File: config.mk
export PLATFORM = asap7
export DESIGN_NAME = fetch_bpu
export DESIGN_NICKNAME = d
export VERILOG_FILES = /design/src/rtl/fetch_bpu.sv
export SDC_FILE = /design/constraint.sdc
export NUM_CORES = 1
export LEC_CHECK = 0
export BUFFER_PORTS_ARGS = -buffer_cell BUFx2_ASAP7_75t_R
export CAP_MARGIN = 15
export CORE_AREA = 1 1 11.8 12
export CORNER = WC
export DETAILED_ROUTE_END_ITERATION = 12
export DIE_AREA = 0 0 12.8 13
export PLACE_DENSITY = 0.95
export RECOVER_POWER = 25
export SYNTH_ARGS = -nofsm -noshare
export SYNTH_HDL_FRONTEND = slang
export SYNTH_SLANG_ARGS = --single-unit
export TNS_END_PERCENT = 50
File: constraint.sdc
# times in ps, capacitances in fF
create_clock -name clk -period 1490 [get_ports clk]
set_input_delay 0 -clock clk [delete_from_list [all_inputs] [get_ports clk]]
set_output_delay 0 -clock clk [all_outputs]
set_load 0.5 [all_outputs]
File: src/rtl/fetch_bpu.sv
// rtl/fetch_bpu.sv - fetch stage with integrated bimodal branch predictor
//
// Holds the program counter, decodes j/jal/beq/bne from the instruction
// returned by instruction memory in the same cycle, predicts conditional
// branches from a table of 2-bit saturating counters and redirects on a
// misprediction reported by EX.
//
// Parameters:
//   PC_W       PC / instruction-address width in words
//   BHT_DEPTH  predictor entries (power of two, >= 2), indexed by low PC bits
//   RESET_PC   PC value after reset
//
// Ports:
//   clk, rst            clock (rising edge), asynchronous active-low reset
//   hold                stall, PC keeps its value (a mispredict still redirects)
//   instr               instruction at the current PC
//   jr, jr_addr         jump-register redirect and target
//   ex_branch           EX holds a resolved conditional branch
//   ex_taken, ex_pred   actual outcome and the prediction it carried
//   ex_pc               PC of the resolving branch (selects the counter)
//   ex_pc_plus1         fall-through address of the branch
//   ex_target           taken target of the branch
//   pc, pc_plus1        current PC (imem address) and pc+1 modulo 2^PC_W
//   pred_taken          prediction for instr, 0 unless instr is beq/bne
//   flush               misprediction this cycle, younger IF/ID contents invalid
//   stat_branches       resolved-branch count
//   stat_mispredicts    misprediction count
//
// Build option: FETCH_BPU_STATS_EN builds the two 32-bit statistics
// counters; without it both stat outputs are tied to 0.

module fetch_bpu #(
   parameter int              PC_W      = 10,
   parameter int              BHT_DEPTH = 16,
   parameter logic [PC_W-1:0] RESET_PC  = '0
) (
   input  logic            clk,
   input  logic            rst,
   input  logic            hold,
   input  logic [31:0]     instr,
   input  logic            jr,
   input  logic [PC_W-1:0] jr_addr,
   input  logic            ex_branch,
   input  logic            ex_taken,
   input  logic            ex_pred,
   input  logic [PC_W-1:0] ex_pc,
   input  logic [PC_W-1:0] ex_pc_plus1,
   input  logic [PC_W-1:0] ex_target,
   output logic [PC_W-1:0] pc,
   output logic [PC_W-1:0] pc_plus1,
   output logic            pred_taken,
   output logic            flush,
   output logic [31:0]     stat_branches,
   output logic [31:0]     stat_mispredicts
);

   localparam int              IDX_W = $clog2(BHT_DEPTH);
   localparam logic [5:0]      OP_J   = 6'h02;
   localparam logic [5:0]      OP_JAL = 6'h03;
   localparam logic [5:0]      OP_BEQ = 6'h04;
   localparam logic [5:0]      OP_BNE = 6'h05;
   localparam logic [PC_W-1:0] PC_ONE = 1;

   logic [1:0]      bht [BHT_DEPTH];
   logic [5:0]      opcode;
   logic [PC_W-1:0] addr;
   logic            is_jump;
   logic            is_branch;
   logic [1:0]      ctr_rd;
   logic [1:0]      ctr_wr;
   logic            mispredict;
   logic [PC_W-1:0] pc_next;

   // Address bits above the PC width and the high ex_pc bits are not needed.
   logic unused_bits;
   assign unused_bits = &{1'b0, instr[25:PC_W], ex_pc[PC_W-1:IDX_W]};

   assign opcode    = instr[31:26];
   assign addr      = instr[PC_W-1:0];
   assign is_jump   = (opcode == OP_J) || (opcode == OP_JAL);
   assign is_branch = (opcode == OP_BEQ) || (opcode == OP_BNE);

   // Read and write ports of the table; a same-index read in the update
   // cycle sees the old value because the write only lands at the edge.
   assign ctr_rd = bht[pc[IDX_W-1:0]];
   assign ctr_wr = bht[ex_pc[IDX_W-1:0]];

   assign pc_plus1   = pc + PC_ONE;
   assign pred_taken = is_branch & ctr_rd[1];
   assign mispredict = ex_branch & (ex_taken != ex_pred);
   assign flush      = mispredict;

   // Redirect priority: a mispredict outranks hold and jr, because the jr
   // and anything else in IF is younger than the branch and is being flushed.
   always_comb begin
      pc_next = pc_plus1;
      if (mispredict) begin
         pc_next = ex_taken ? ex_target : ex_pc_plus1;
      end else if (hold) begin
         pc_next = pc;
      end else if (jr) begin
         pc_next = jr_addr;
      end else if (is_jump) begin
         pc_next = addr;
      end else if (pred_taken) begin
         pc_next = pc_plus1 + addr;
      end
   end

   always_ff @(posedge clk or negedge rst) begin
      if (!rst) begin
         pc <= RESET_PC;
      end else begin
         pc <= pc_next;
      end
   end

   // Counter training follows every resolution, regardless of hold.
   always_ff @(posedge clk or negedge rst) begin
      if (!rst) begin
         for (int i = 0; i < BHT_DEPTH; i++) begin
            bht[i] <= 2'b01;
         end
      end else if (ex_branch) begin
         if (ex_taken) begin
            if (ctr_wr != 2'b11) begin
               bht[ex_pc[IDX_W-1:0]] <= ctr_wr + 2'd1;
            end
         end else begin
            if (ctr_wr != 2'b00) begin
               bht[ex_pc[IDX_W-1:0]] <= ctr_wr - 2'd1;
            end
         end
      end
   end

`ifdef FETCH_BPU_STATS_EN
   logic [31:0] br_cnt;
   logic [31:0] mp_cnt;

   always_ff @(posedge clk or negedge rst) begin
      if (!rst) begin
         br_cnt <= '0;
         mp_cnt <= '0;
      end else begin
         if (ex_branch) begin
            br_cnt <= br_cnt + 32'd1;
         end
         if (mispredict) begin
            mp_cnt <= mp_cnt + 32'd1;
         end
      end
   end

   assign stat_branches    = br_cnt;
   assign stat_mispredicts = mp_cnt;
`else
   assign stat_branches    = 32'd0;
   assign stat_mispredicts = 32'd0;
`endif

endmodule

Word-level counts from Yosys, hierarchy flattened --
Cells that the tools add are included.
Cells by class: order comparisons 3, reduce and logical (&&, ||, !) cells 6, $add $sub $neg 4, eq/ne operators 8, bitwise logic cells 4, multiplexer cells 19
Operators with widths (number):
- $mux W32 | 3
- $bwmux W32 | 2
- $mux W10 | 6
- $bmux W2 S4 | 2
- $eq A6 B2 Y1 const B | 2
- $eq A6 B3 Y1 const B | 2
- $add A10 B1 Y10 const B | 1
- $add A10 B10 Y10 | 1
- $ge A5 B5 Y1 const B | 2
- $mux W2 | 5
- $not A4 Y5 | 2
- $demux W2 S4 | 1
- $lt A5 B1 Y1 const B | 1
- $ne A2 B1 Y1 const B | 2
- $reduce_bool A2 Y1 | 2
- $reduce_and A3 Y1 | 1
- $add A2 B1 Y2 const B | 1
- $and A1 B1 Y1 | 2
- $logic_or A1 B1 Y1 | 2
- $ne A2 B2 Y1 const B | 1
- $sub A2 B1 Y2 const B | 1
- $logic_and A1 B1 Y1 | 1
- $ne A1 B1 Y1 | 1
Storage, ports and cells: output and inout bits 86, register bits after elaboration 42, word-level logic and storage cells 61, bits of input ports 79

Depth between registers and ports, before layout --
Gate-level depths: netlist (run 1).
depth after elaboration 10, mapped depth 14, mapped depth without buffers 12

Worst setup path after synthesis (run 1) --
No wires, ideal clock.
path kind flip-flop to flip-flop, start register pc[0], end register pc[8], clock period less this slack 758.7 ps, required time 1479.1 ps, arrival 747.8 ps, stages on the path, launching flop included 15, setup time 10.9 ps, slack 731.3 ps, path buffers 3, path through DFFASRHQNx1 BUFx2 BUFx2 XOR2x2 FAx1 INVx1 MAJx2 OAI21x1 AO221x1 AO222x2 AND2x4 AND3x1 OR5x1 OA211x2 BUFx3
On the way: elaborated cells on any way between the ends 12, those cells by class add/sub: 2; mux: 8; bitwise: 2
RTL lines:
- from (decl) | line 49 | output logic [PC_W-1:0] pc,
- from (signal assigned) | line 114 | pc <= pc_next;
- $add A10 B1 Y10 | line 88 | assign pc_plus1 = pc + PC_ONE;
- via pc_plus1[1] | line 50 | output logic [PC_W-1:0] pc_plus1,
- $add A10 B10 Y10 | line 106 | pc_next = pc_plus1 + addr;
- $mux W10 | line 105 | end else if (pred_taken) begin
- $mux W10 | line 103 | end else if (is_jump) begin
- $mux W10 | line 101 | end else if (jr) begin
- $mux W10 | line 99 | end else if (hold) begin
- $mux W10 | line 97 | if (mispredict) begin
The timed path passes the listed nets, and every way through them passes these cells. The select of a mux whose other input is x is not followed. A chain may end at the register's enable or synchronous reset.

Final worst setup path (run 1) --
start register pc[1], end register pc[7]
On the way: longest elaborated chain between the ends 10, elaborated cells on any way between the ends 12, those cells by class add/sub: 2; mux: 8; bitwise: 2
RTL lines (line):
- parallel branches: the longest is 5 deep, another holds $add A10 B1 Y10
- $mux W10 * | 105
- $mux W10 * | 103
- $mux W10 * | 101
- $mux W10 * | 99
- $mux W10 * | 97
Every way passes the cells marked *. The select of a mux whose other input is x is not followed.

==> impl_metrics.py, run 1 <==
metrics = {
    "outcome": {
        "status": "finished clean",
    },
    "global_route": {
        "grt_usage": 0.105,
        "globalRouteOverflowTotal": 0,
        "grt_pass1_vias": 4994,
        "grt_pass1_wl_um": 2310,
        "grt_max_degree": 36,
    },
    "final_layout": {
        "syn_to_final_growth_pct": 12.4,
        "multi_input_area_sq_um": 38.1,
        "diodes": 0,
        "fillers": 592,
        "nets": 761,
        "final_cell_mix": "BUFx2 (107), TIELOx1 (64), INVx1 (58)",
        "final_common_cell": "BUFx2",
        "drive_gt1_frac": 0.357,
        "finalNonFillerCells": 760,
        "seq_area_sq_um": 15.9,
    },
    "timing": {
        "fin_tns_setup_ps": 0,
        "slew_violations": 0,
        "clock_skew_ps": 6.52,
        "tightest_slew_ps": 250,
        "hold_viol": 0,
        "setup_viol": 0,
        "period_minus_slack_ps": 806,
        "max_slew_margin": 0.219,
        "fmax_mhz": 1240,
        "rsz0062_at_grt": "no",
        "finalCritPeriodShare": 0.541,
    },
    "floorplanning": {
        "dieArea_sq_um": 166,
        "row_count": 40,
        "core-area_sq_um": 116,
        "die_h_um": 13,
        "start_util": 0.553,
        "die_w_um": 12.8,
        "io_pins": 165,
    },
    "detailed_routing": {
        "drt_iter0_drc": 155,
        "drc_errors": 0,
        "wirelength_um": 1470,
        "vias_per_cell": 7.09,
        "wl_m4_um": 199,
        "wl_m3_um": 751,
        "m2Wirelength_um": 421,
        "wl_per_cell_um": 1.93,
        "ant_nets": 0,
        "drt_first_pass_iters": 4,
        "vias": 5392,
    },
    "yosys": {
        "synthTopCellsByArea": "DFFASRHQNx1 (25%), BUFx2 (11%), OA21x2 (7.5%)",
        "yosys.area.top_type_share": 0.248,
        "ys_async_sr_fraction": 1.00,
        "avgSynthCellArea_sq_um": 0.114,
        "ys.flop_type": "DFFASRHQNx1",
        "syn_inst": 561,
        "syn_area_sq_um": 64.2,
        "ys_ff_latch": 42,
        "synth-seq-area-share": 0.248,
        "yosysWarnings": 1,
        "synth.largest_area_cell": "DFFASRHQNx1",
        "synth.distinct_cells": 43,
    },
    "pwr": {
        "pwr-share-comb": 0.530,
        "leakage_nw": 645,
        "power.density_mw_per_mm2": 1840,
        "intPower_w": 0.0000809,
        "clock_power_share": 0.110,
        "p_sw_w": 0.0000515,
        "swShare": 0.387,
        "seq_power_share": 0.360,
        "vdd_ir_drop_max_uv": 757,
    },
    "clocking": {
        "tritoncts": "done",
        "post-cts-setup-buffers": 0,
        "cts_buffers": 5,
        "clock-sinks": 42,
        "cts.clk_slew.worst_paths_ps": 36,
        "clockRootBuffer": "BUFx4",
        "post_cts_resized": 0,
        "clock_path_buffers": 2,
        "htree_levels": 2,
        "cts_hold_buffers": 24,
        "clock_latency_ps": 84,
    },
    "worst_hold_path": {
        "min_path_type": "input port to register",
    },
    "job": {
        "maxCapViolations": 0,
    },
    "placed_design": {
        "dp.cells": 726,
        "routabilityCongestion": 0.586,
        "portBuffers": 77,
        "dp_hpwl_um": 1150,
    },
    "critical_path": {
        "crit_arrival_ps": 887,
        "worstPathRequired_ps": 1571,
        "critical_path.endpoint_type": "register",
        "critical_path_class": "register to register",
        "cp_max_fo": 17,
        "start_kind": "register",
    },
}
layer usage:
layer	share of wire	vias up	track usage
M5	0.066	0	0.0432
M1	-	2003	-
M3	0.51	531	0.228
M6	0	0	0
M7	0	-	0
M4	0.14	112	0.0256
M2	0.29	2746	0.214
metrics by stage:
stage / hold slack (ps) / cell area (sq um) / utilization / worst slack (ps) / power, W
6_report: 3.57 / 72.2 / 0.622 / 684 / 0.000133
5_1_grt: 6.21 / 72.2 / 0.622 / 669 / 0.000138
4_1_cts: 2.00 / 72.0 / 0.620 / 680 / 0.000132
3_5_place_dp: 11.6 / 69.5 / 0.599 / 673 / 0.000116
3_3_place_gp: 11.0 / 69.5 / 0.599 / 689 / 0.000114
2_1_floorplan: -42.8 / 68.8 / - / 731 / 0.000107
cell families (layout without fill, tap and decap cells):
| kind of cell | after synthesis | count (layout) | share of synthesized area |
|---|---|---|---|
| AOI/OAI and AO/OA | 173 | 173 | 0.308 |
| xor gates and xnor gates | 13 | 13 | 0.0327 |
| other | 2 | 106 | 0.00136 |
| buffers and inverters | 159 | 174 | 0.157 |
| DFF | 42 | 42 | 0.248 |
| adders and majority gates | 7 | 7 | 0.0177 |
| and+or+nand+nor | 165 | 165 | 0.235 |
layout make-up:
cell class              instances  share of cell area
clock buffers                   6             0.00808
clock inverters                 2             0.00222
inverters                      60              0.0370
multi-input cells             358               0.528
flip-flops and latches         42               0.221
well taps                      80              0.0323
tie cells                     106              0.0643
repair buffers                106               0.107
power groups by stage:
stage | clock network, W | logic (W) | registers [W]
3_3_place_gp | 0 | 0.0000658 | 0.0000483
4_1_cts | 0.0000146 | 0.0000692 | 0.0000479
3_5_place_dp | 0 | 0.0000673 | 0.0000487
6_report | 0.0000146 | 0.0000705 | 0.0000479
5_1_grt | 0.0000154 | 0.0000738 | 0.0000487
2_1_floorplan | 0 | 0.0000611 | 0.0000462
critical path, cell delays in order (launching register included):
cell and delay (ps):
DFFASRHQNx1 179, XOR2x2 79, FAx1 68, INVx1 51
FAx1 50, INVx1 30, MAJx2 46, MAJx2 51
AND2x2 45, OA21x2 31, OR4x1 57, AO221x1 50
AO21x1 35, BUFx2 29
Yosys cell counts (all sizes together), types with 17 or more instances:
library cell   n
OR3           23
OR4           20
OR2           17
BUF           99
AND2          19
OA21          47
OAI21         38
OA211         24
AND3          21
INV           60
AO21          29
NAND2         44
DFFASRHQN     42
state kept, by name, summed over array words and instances (netlist names):
name  flops
bht      32
pc       10
worst paths after layout:
kind / slack (ps) / end / startpoint / cells past startpoint
setup / recovery: 684 / pc[7] / pc[1] / 13
hold / removal: 4 / pc[9] / ex_pc_plus1[9] / 5
setup reg to reg: 684 / pc[7] / pc[1] / 13
hold reg to reg: 105 / bht[5] / bht[5] / 2
max in group asynchronous: 1316 / bht[18] / rst / 5
min in group asynchronous: 6 / pc[7] / rst / 5
Power figures use the tool's default switching activity.
==> run 2: changes to the inputs <==
--- a/config.mk
+++ b/config.mk
@@ -7,11 +7,11 @@
 export LEC_CHECK = 0
 export BUFFER_PORTS_ARGS = -buffer_cell BUFx2_ASAP7_75t_R
 export CAP_MARGIN = 15
-export CORE_AREA = 1 1 11.8 12
+export CORE_AREA = 1 1 12.2 12.4
 export CORNER = WC
 export DETAILED_ROUTE_END_ITERATION = 12
-export DIE_AREA = 0 0 12.8 13
-export PLACE_DENSITY = 0.95
+export DIE_AREA = 0 0 13.2 13.4
+export PLACE_DENSITY = 0.9
 export RECOVER_POWER = 25
 export SYNTH_ARGS = -nofsm -noshare
 export SYNTH_HDL_FRONTEND = slang
==> constraint.sdc (replaced) <==
# times in ps, capacitances in fF
create_clock -name clk -period 791 [get_ports clk]
set_input_delay 0 -clock clk [delete_from_list [all_inputs] [get_ports clk]]
set_output_delay 0 -clock clk [all_outputs]
set_load 0.5 [all_outputs]
==> run 2 against run 1 <==
Net effect: utilization is 3.1 points lower; register-to-register slack worse by 650 ps; cell area is 0.81% higher; critical path depth stayed put; first-iteration DRC count is 23% lower; clock power is 120% higher; via count is 0.95% higher; power is 92% higher; worst hold slack better by 3.4 ps; count of clock-buffer cells in the layout stayed put.
==> impl_metrics.py, run 2 (synthesis results as in run 1) <==
metrics = {
    "outcome": {
        "status": "finished clean",
    },
    "job": {
        "maxCapViolations": 0,
    },
    "detailed_routing": {
        "vias": 5443,
        "wl_m4_um": 170,
        "ant_nets": 0,
        "m2Wirelength_um": 479,
        "wl_m3_um": 776,
        "drc_errors": 0,
        "wirelength_um": 1500,
        "drt_first_pass_iters": 6,
        "wl_per_cell_um": 1.95,
        "drt_iter0_drc": 119,
        "vias_per_cell": 7.10,
    },
    "critical_path": {
        "worstPathRequired_ps": 873,
        "cp_slowest_cell": "DFFASRHQNx1",
        "crit_arrival_ps": 842,
        "start_kind": "register",
        "cpPeakStageDelay_ps": 148,
        "critical_path.endpoint_type": "register",
        "cp_max_fo": 10,
        "crit_chain": "XOR2x2, FAx1, INVx1, FAx1, INVx1, MAJx2, MAJx2, AND2x2, OA21x2, OR4x1, AO221x1, AO21x1, BUFx2",
        "critical_path_class": "register to register",
    },
    "timing": {
        "fin_tns_setup_ps": 0,
        "fmax_mhz": 1320,
        "max_slew_margin": 0.277,
        "hold_viol": 0,
        "setup_viol": 0,
        "rsz0062_at_grt": "no",
        "period_minus_slack_ps": 760,
        "clock_skew_ps": 5.89,
        "slew_violations": 0,
        "hold_slack_ps": 6.94,
        "finalCritPeriodShare": 0.961,
        "tightest_slew_ps": 231,
    },
    "global_route": {
        "grt_usage": 0.0997,
        "globalRouteOverflowTotal": 0,
        "grt_pass1_wl_um": 2330,
        "grt_max_degree": 36,
        "grt_pass1_vias": 4968,
    },
    "final_layout": {
        "drive_gt1_frac": 0.362,
        "nets": 766,
        "finalNonFillerCells": 767,
        "syn_to_final_growth_pct": 13.3,
        "final_core_util": 0.591,
        "reg_top3": "bht: 32 flops, pc: 10 flops",
        "fillers": 610,
        "final_cell_mix": "BUFx2 (111), TIELOx1 (64), INVx1 (58)",
        "regMostFlops": "bht",
        "largest_reg_flops": 32,
        "diodes": 0,
        "final_common_cell": "BUFx2",
    },
    "clocking": {
        "cts_hold_buffers": 26,
        "post_cts_resized": 0,
        "clock_latency_ps": 84,
        "cts_buffers": 5,
        "clock-sinks": 42,
        "clock_path_buffers": 2,
        "post-cts-setup-buffers": 0,
        "tritoncts": "done",
        "cts.clk_slew.worst_paths_ps": 39,
        "htree_levels": 2,
        "clockRootBuffer": "BUFx4",
    },
    "pwr": {
        "power.density_mw_per_mm2": 3510,
        "seq_power_share": 0.352,
        "p_sw_w": 0.0000986,
        "vdd_ir_drop_max_uv": 1450,
        "clock_power_share": 0.125,
        "pwr-share-comb": 0.523,
        "leakage_nw": 654,
        "swShare": 0.387,
        "intPower_w": 0.000156,
    },
    "floorplanning": {
        "die_w_um": 13.2,
        "io_pins": 165,
        "core-area_sq_um": 123,
        "start_util": 0.521,
        "die_h_um": 13.4,
        "dieArea_sq_um": 177,
        "row_count": 41,
    },
    "placed_design": {
        "dp_hpwl_um": 1150,
        "portBuffers": 77,
        "dp.cells": 733,
        "routabilityCongestion": 0.550,
    },
    "worst_hold_path": {
        "min_path_type": "input port to register",
    },
}
run 2: changes by cell type in the layout (fill, tap and decap cells not counted), sizes merged:
cell,delta
BUF,+5
run 2: layout make-up:
cell class	count	area, sq um	area share
multi-input cells	358	38.1	0.524
well taps	82	2.39	0.0329
flip-flops and latches	42	15.9	0.219
clock buffers	6	0.714	0.00982
repair buffers	111	8.09	0.111
clock inverters	2	0.190	0.00261
tie cells	106	4.64	0.0637
inverters	60	2.67	0.0367
run 2: power by group through the flow:
stage / Clock [W] / Sequential, W / Combinational (W)
floorplan: 0 / 0.0000869 / 0.000115
global placement: 0 / 0.0000903 / 0.000126
detailed placement: 0 / 0.0000910 / 0.000129
CTS: 0.0000321 / 0.0000894 / 0.000132
global route: 0.0000335 / 0.0000907 / 0.000140
finish: 0.0000318 / 0.0000897 / 0.000133
run 2: worst paths after layout:
| path | end | from | cells past startpoint | slack, ps |
|---|---|---|---|---|
| min in group asynchronous | bht[27] | rst | 4 | 13 |
| hold reg to reg | bht[20] | bht[20] | 2 | 103 |
| max in group asynchronous | bht[22] | rst | 4 | 688 |
| setup reg to reg | pc[7] | pc[1] | 13 | 31 |
| hold / removal | pc[0] | hold | 3 | 7 |
| setup / recovery | pc[7] | pc[1] | 13 | 31 |
run 2: stage by stage:
step	setup slack (ps)	instance area [sq um]	power, W
2_1_floorplan	32.3	68.8	0.000201
3_3_place_gp	82.0	69.9	0.000216
3_5_place_dp	68.0	69.9	0.000220
4_1_cts	34.1	72.7	0.000254
5_1_grt	12.2	72.7	0.000264
6_report	30.7	72.7	0.000255
run 2: worst max-delay path: cells and delay by family, from the launching register on:
| family | cells | cell delay, ps |
|---|---|---|
| adders and majority gates | 4 | 215 |
| DFF | 1 | 148 |
| AOI/OAI and AO/OA | 3 | 114 |
| buffers and inverters | 3 | 108 |
| and+or+nand+nor | 2 | 102 |
| xor gates and xnor gates | 1 | 70 |
run 2: routing by layer:
layer / global-route usage / part of all wire / vias to the layer above
M1: - / - / 2013
M2: 0.215 / 0.32 / 2829
M3: 0.219 / 0.52 / 501
M4: 0.0180 / 0.11 / 100
M5: 0.0312 / 0.049 / 0
M6: 0 / 0 / 0
M7: 0 / 0 / -
==> run 3: changes to the inputs <==
--- a/config.mk
+++ b/config.mk
@@ -7,11 +7,11 @@
 export LEC_CHECK = 0
 export BUFFER_PORTS_ARGS = -buffer_cell BUFx2_ASAP7_75t_R
 export CAP_MARGIN = 15
-export CORE_AREA = 1 1 12.2 12.4
+export CORE_AREA = 1 1 14.1 11.7
 export CORNER = WC
 export DETAILED_ROUTE_END_ITERATION = 12
-export DIE_AREA = 0 0 13.2 13.4
-export PLACE_DENSITY = 0.9
+export DIE_AREA = 0 0 15.1 12.7
+export PLACE_DENSITY = 0.78
 export RECOVER_POWER = 25
 export SYNTH_ARGS = -nofsm -noshare
 export SYNTH_HDL_FRONTEND = slang
==> constraint.sdc (replaced) <==
# times in ps, capacitances in fF
create_clock -name clk -period 672 [get_ports clk]
set_input_delay 0 -clock clk [delete_from_list [all_inputs] [get_ports clk]]
set_output_delay 0 -clock clk [all_outputs]
set_load 0.5 [all_outputs]
==> run 3 against run 2 <==
Net effect: the flow now finishes with violations (slew limit, setup timing); sequential power rose by 17%; clock power rose by 16%; count of clock-buffer cells in the layout rose by 1; cell count rose by 3.3%; critical path depth fell by 2.
==> impl_metrics.py, run 3 (synthesis results as in run 1) <==
metrics = {
    "worst_hold_path": {
        "min_from": "ex_pc[2]",
        "min_path_type": "input port to register",
    },
    "final_layout": {
        "finalNonFillerCells": 792,
        "final_common_cell": "BUFx2",
        "drive_gt1_frac": 0.392,
        "syn_to_final_growth_pct": 17.0,
        "reg_top3": "bht: 32 flops, pc: 10 flops",
        "largest_reg_flops": 32,
        "fillers": 728,
        "regMostFlops": "bht",
        "diodes": 0,
        "final_cell_mix": "BUFx2 (132), TIELOx1 (64), INVx1 (57)",
        "nets": 795,
    },
    "critical_path": {
        "setup.worst_path.start": "pc[0]",
        "cp_slowest_cell": "DFFASRHQNx1",
        "critical_path.endpoint_type": "register",
        "r2r_end": "pc[8]",
        "rr_worst_depth": 11,
        "cpPeakStageDelay_ps": 121,
        "crit_cells": 11,
        "path_delay_family": "simple AND/OR/NAND/NOR gates",
        "cp_num_buf_inv": 2,
        "regToRegSetupSlack_ps": -0.9,
        "crit_arrival_ps": 751,
        "crit_chain": "BUFx3, OR5x1, BUFx3, XNOR2x2, OAI21x1, AO221x1, AO222x2, AND2x4, AND3x1, OR5x1, OA211x2",
        "cp-endpoint": "pc[8]",
        "reg2reg_from": "pc[0]",
        "worstPathRequired_ps": 751,
        "start_kind": "register",
        "cp_max_fo": 6,
        "critical_path_class": "register to register",
    },
    "placed_design": {
        "dp.cells": 747,
        "routabilityCongestion": 0.590,
        "dp_hpwl_um": 1210,
        "place_worst_setup_slack_ps": 0.307,
        "portBuffers": 77,
    },
    "detailed_routing": {
        "vias": 5680,
        "vias_per_cell": 7.17,
        "drt_iter0_drc": 122,
        "wl_m3_um": 746,
        "m2Wirelength_um": 541,
        "drc_errors": 0,
        "ant_nets": 0,
        "wl_m4_um": 213,
        "drt_first_pass_iters": 4,
        "wl_per_cell_um": 2.00,
        "wirelength_um": 1580,
    },
    "global_route": {
        "grt_pass1_wl_um": 2470,
        "grt_usage": 0.0972,
        "globalRouteOverflowTotal": 0,
        "grt_max_degree": 43,
        "grt_pass1_vias": 5253,
    },
    "timing": {
        "clock_skew_ps": 6.76,
        "period_minus_slack_ps": 673,
        "setup_slack_ps": -0.931,
        "rsz0062_at_grt": "yes",
        "setup_viol": 1,
        "hold_slack_ps": 4.16,
        "slew_violations": 43,
        "fin_tns_setup_ps": -0.931,
        "fmax_mhz": 1490,
        "finalCritPeriodShare": 1.00,
        "hold_viol": 0,
        "tightest_slew_ps": 333,
        "max_slew_margin": -0.0415,
    },
    "clocking": {
        "htree_levels": 2,
        "clockRootBuffer": "BUFx4",
        "cts_buffers": 5,
        "tritoncts": "done",
        "clock-sinks": 42,
        "clock_latency_ps": 84,
        "clock_path_buffers": 2,
        "cts.clk_slew.worst_paths_ps": 38,
    },
    "pwr": {
        "leakage_nw": 696,
        "vdd_ir_drop_max_uv": 1360,
        "power.density_mw_per_mm2": 4090,
    },
    "floorplanning": {
        "die_w_um": 15.1,
        "die_h_um": 12.7,
        "io_pins": 165,
        "start_util": 0.467,
        "core-area_sq_um": 138,
        "row_count": 39,
        "dieArea_sq_um": 192,
    },
    "job": {
        "maxCapViolations": 0,
    },
    "outcome": {
        "status": "finished, violations left",
        "violations": "slew limit, setup timing",
    },
}
==> run 3: cell types whose count changed in the layout (fill, tap and decap cells not counted) <==
cell / before / now
BUFx2: 111 / 132
BUFx3: 0 / 7
BUFx6f: 0 / 2
INVx1: 58 / 57
INVx3: 1 / 2
INVx4: 1 / 0
NAND2x1: 43 / 42
NAND2x2: 1 / 2
NOR2x1: 13 / 12
NOR2x2: 0 / 1
==> run 3: power breakdown <==
group | total (W) | leakage, nW | switching, W | internal, W
Sequential | 0.000105 | 110 | 0.0000209 | 0.0000842
Combinational | 0.000165 | 571 | 0.0000770 | 0.0000877
Clock | 0.0000369 | 15.2 | 0.0000196 | 0.0000173
Total | 0.000307 | 696 | 0.000118 | 0.000189
==> run 3: layer usage <==
metal | vias up | track usage | share of wire
M1 | 2070 | - | -
M2 | 2983 | 0.220 | 0.34
M3 | 518 | 0.194 | 0.47
M4 | 107 | 0.0304 | 0.13
M5 | 2 | 0.0313 | 0.052
M6 | 0 | 0 | 0
M7 | - | 0 | 0
==> run 3: layout make-up <==
type / instances / area (sq um) / share of cell area
tie cells: 106 / 4.64 / 0.0617
clock buffers: 7 / 0.787 / 0.0105
inverters: 60 / 2.70 / 0.0359
repair buffers: 140 / 10.5 / 0.139
multi-input cells: 358 / 38.2 / 0.509
clock inverters: 1 / 0.102 / 0.00136
well taps: 78 / 2.27 / 0.0303
flip-flops and latches: 42 / 15.9 / 0.212
==> run 3: metrics by stage <==
| stage | utilization | total power (W) | area, sq um |
|---|---|---|---|
| 2_1_floorplan | - | 0.000239 | 69.0 |
| 3_3_place_gp | 0.518 | 0.000260 | 71.2 |
| 3_5_place_dp | 0.518 | 0.000263 | 71.2 |
| 4_1_cts | 0.540 | 0.000303 | 74.3 |
| 5_1_grt | 0.546 | 0.000319 | 75.1 |
| 6_report | 0.546 | 0.000307 | 75.1 |
==> run 3: tightest hold or removal path: cells and delay by family <==
kind                   cells  cell delay [ps]
buffers and inverters      1               28
AO/OA/AOI/OAI              2               46
AND/OR/NAND/NOR            1               42
==> run 3: what timing repair did <==
item,4_1_cts,5_1_grt
hold buffers,27,0
gates resized for setup,2,8
endpoints found under the hold margin,37,0
setup buffers,2,8
pin swaps,2,2
setup endpoints to repair,3,8
==> run 3: how the worst min path moves through the flow <==
stage | end | slack (ps) | depth (start not counted)
finish | bht[1] | 4 | 4
global route | bht[0] | 3 | 4
CTS | bht[1] | 1 | 4
detailed placement | pc[9] | 41 | 3
global placement | pc[9] | 41 | 3
floorplan | bht[0] | -43 | 0
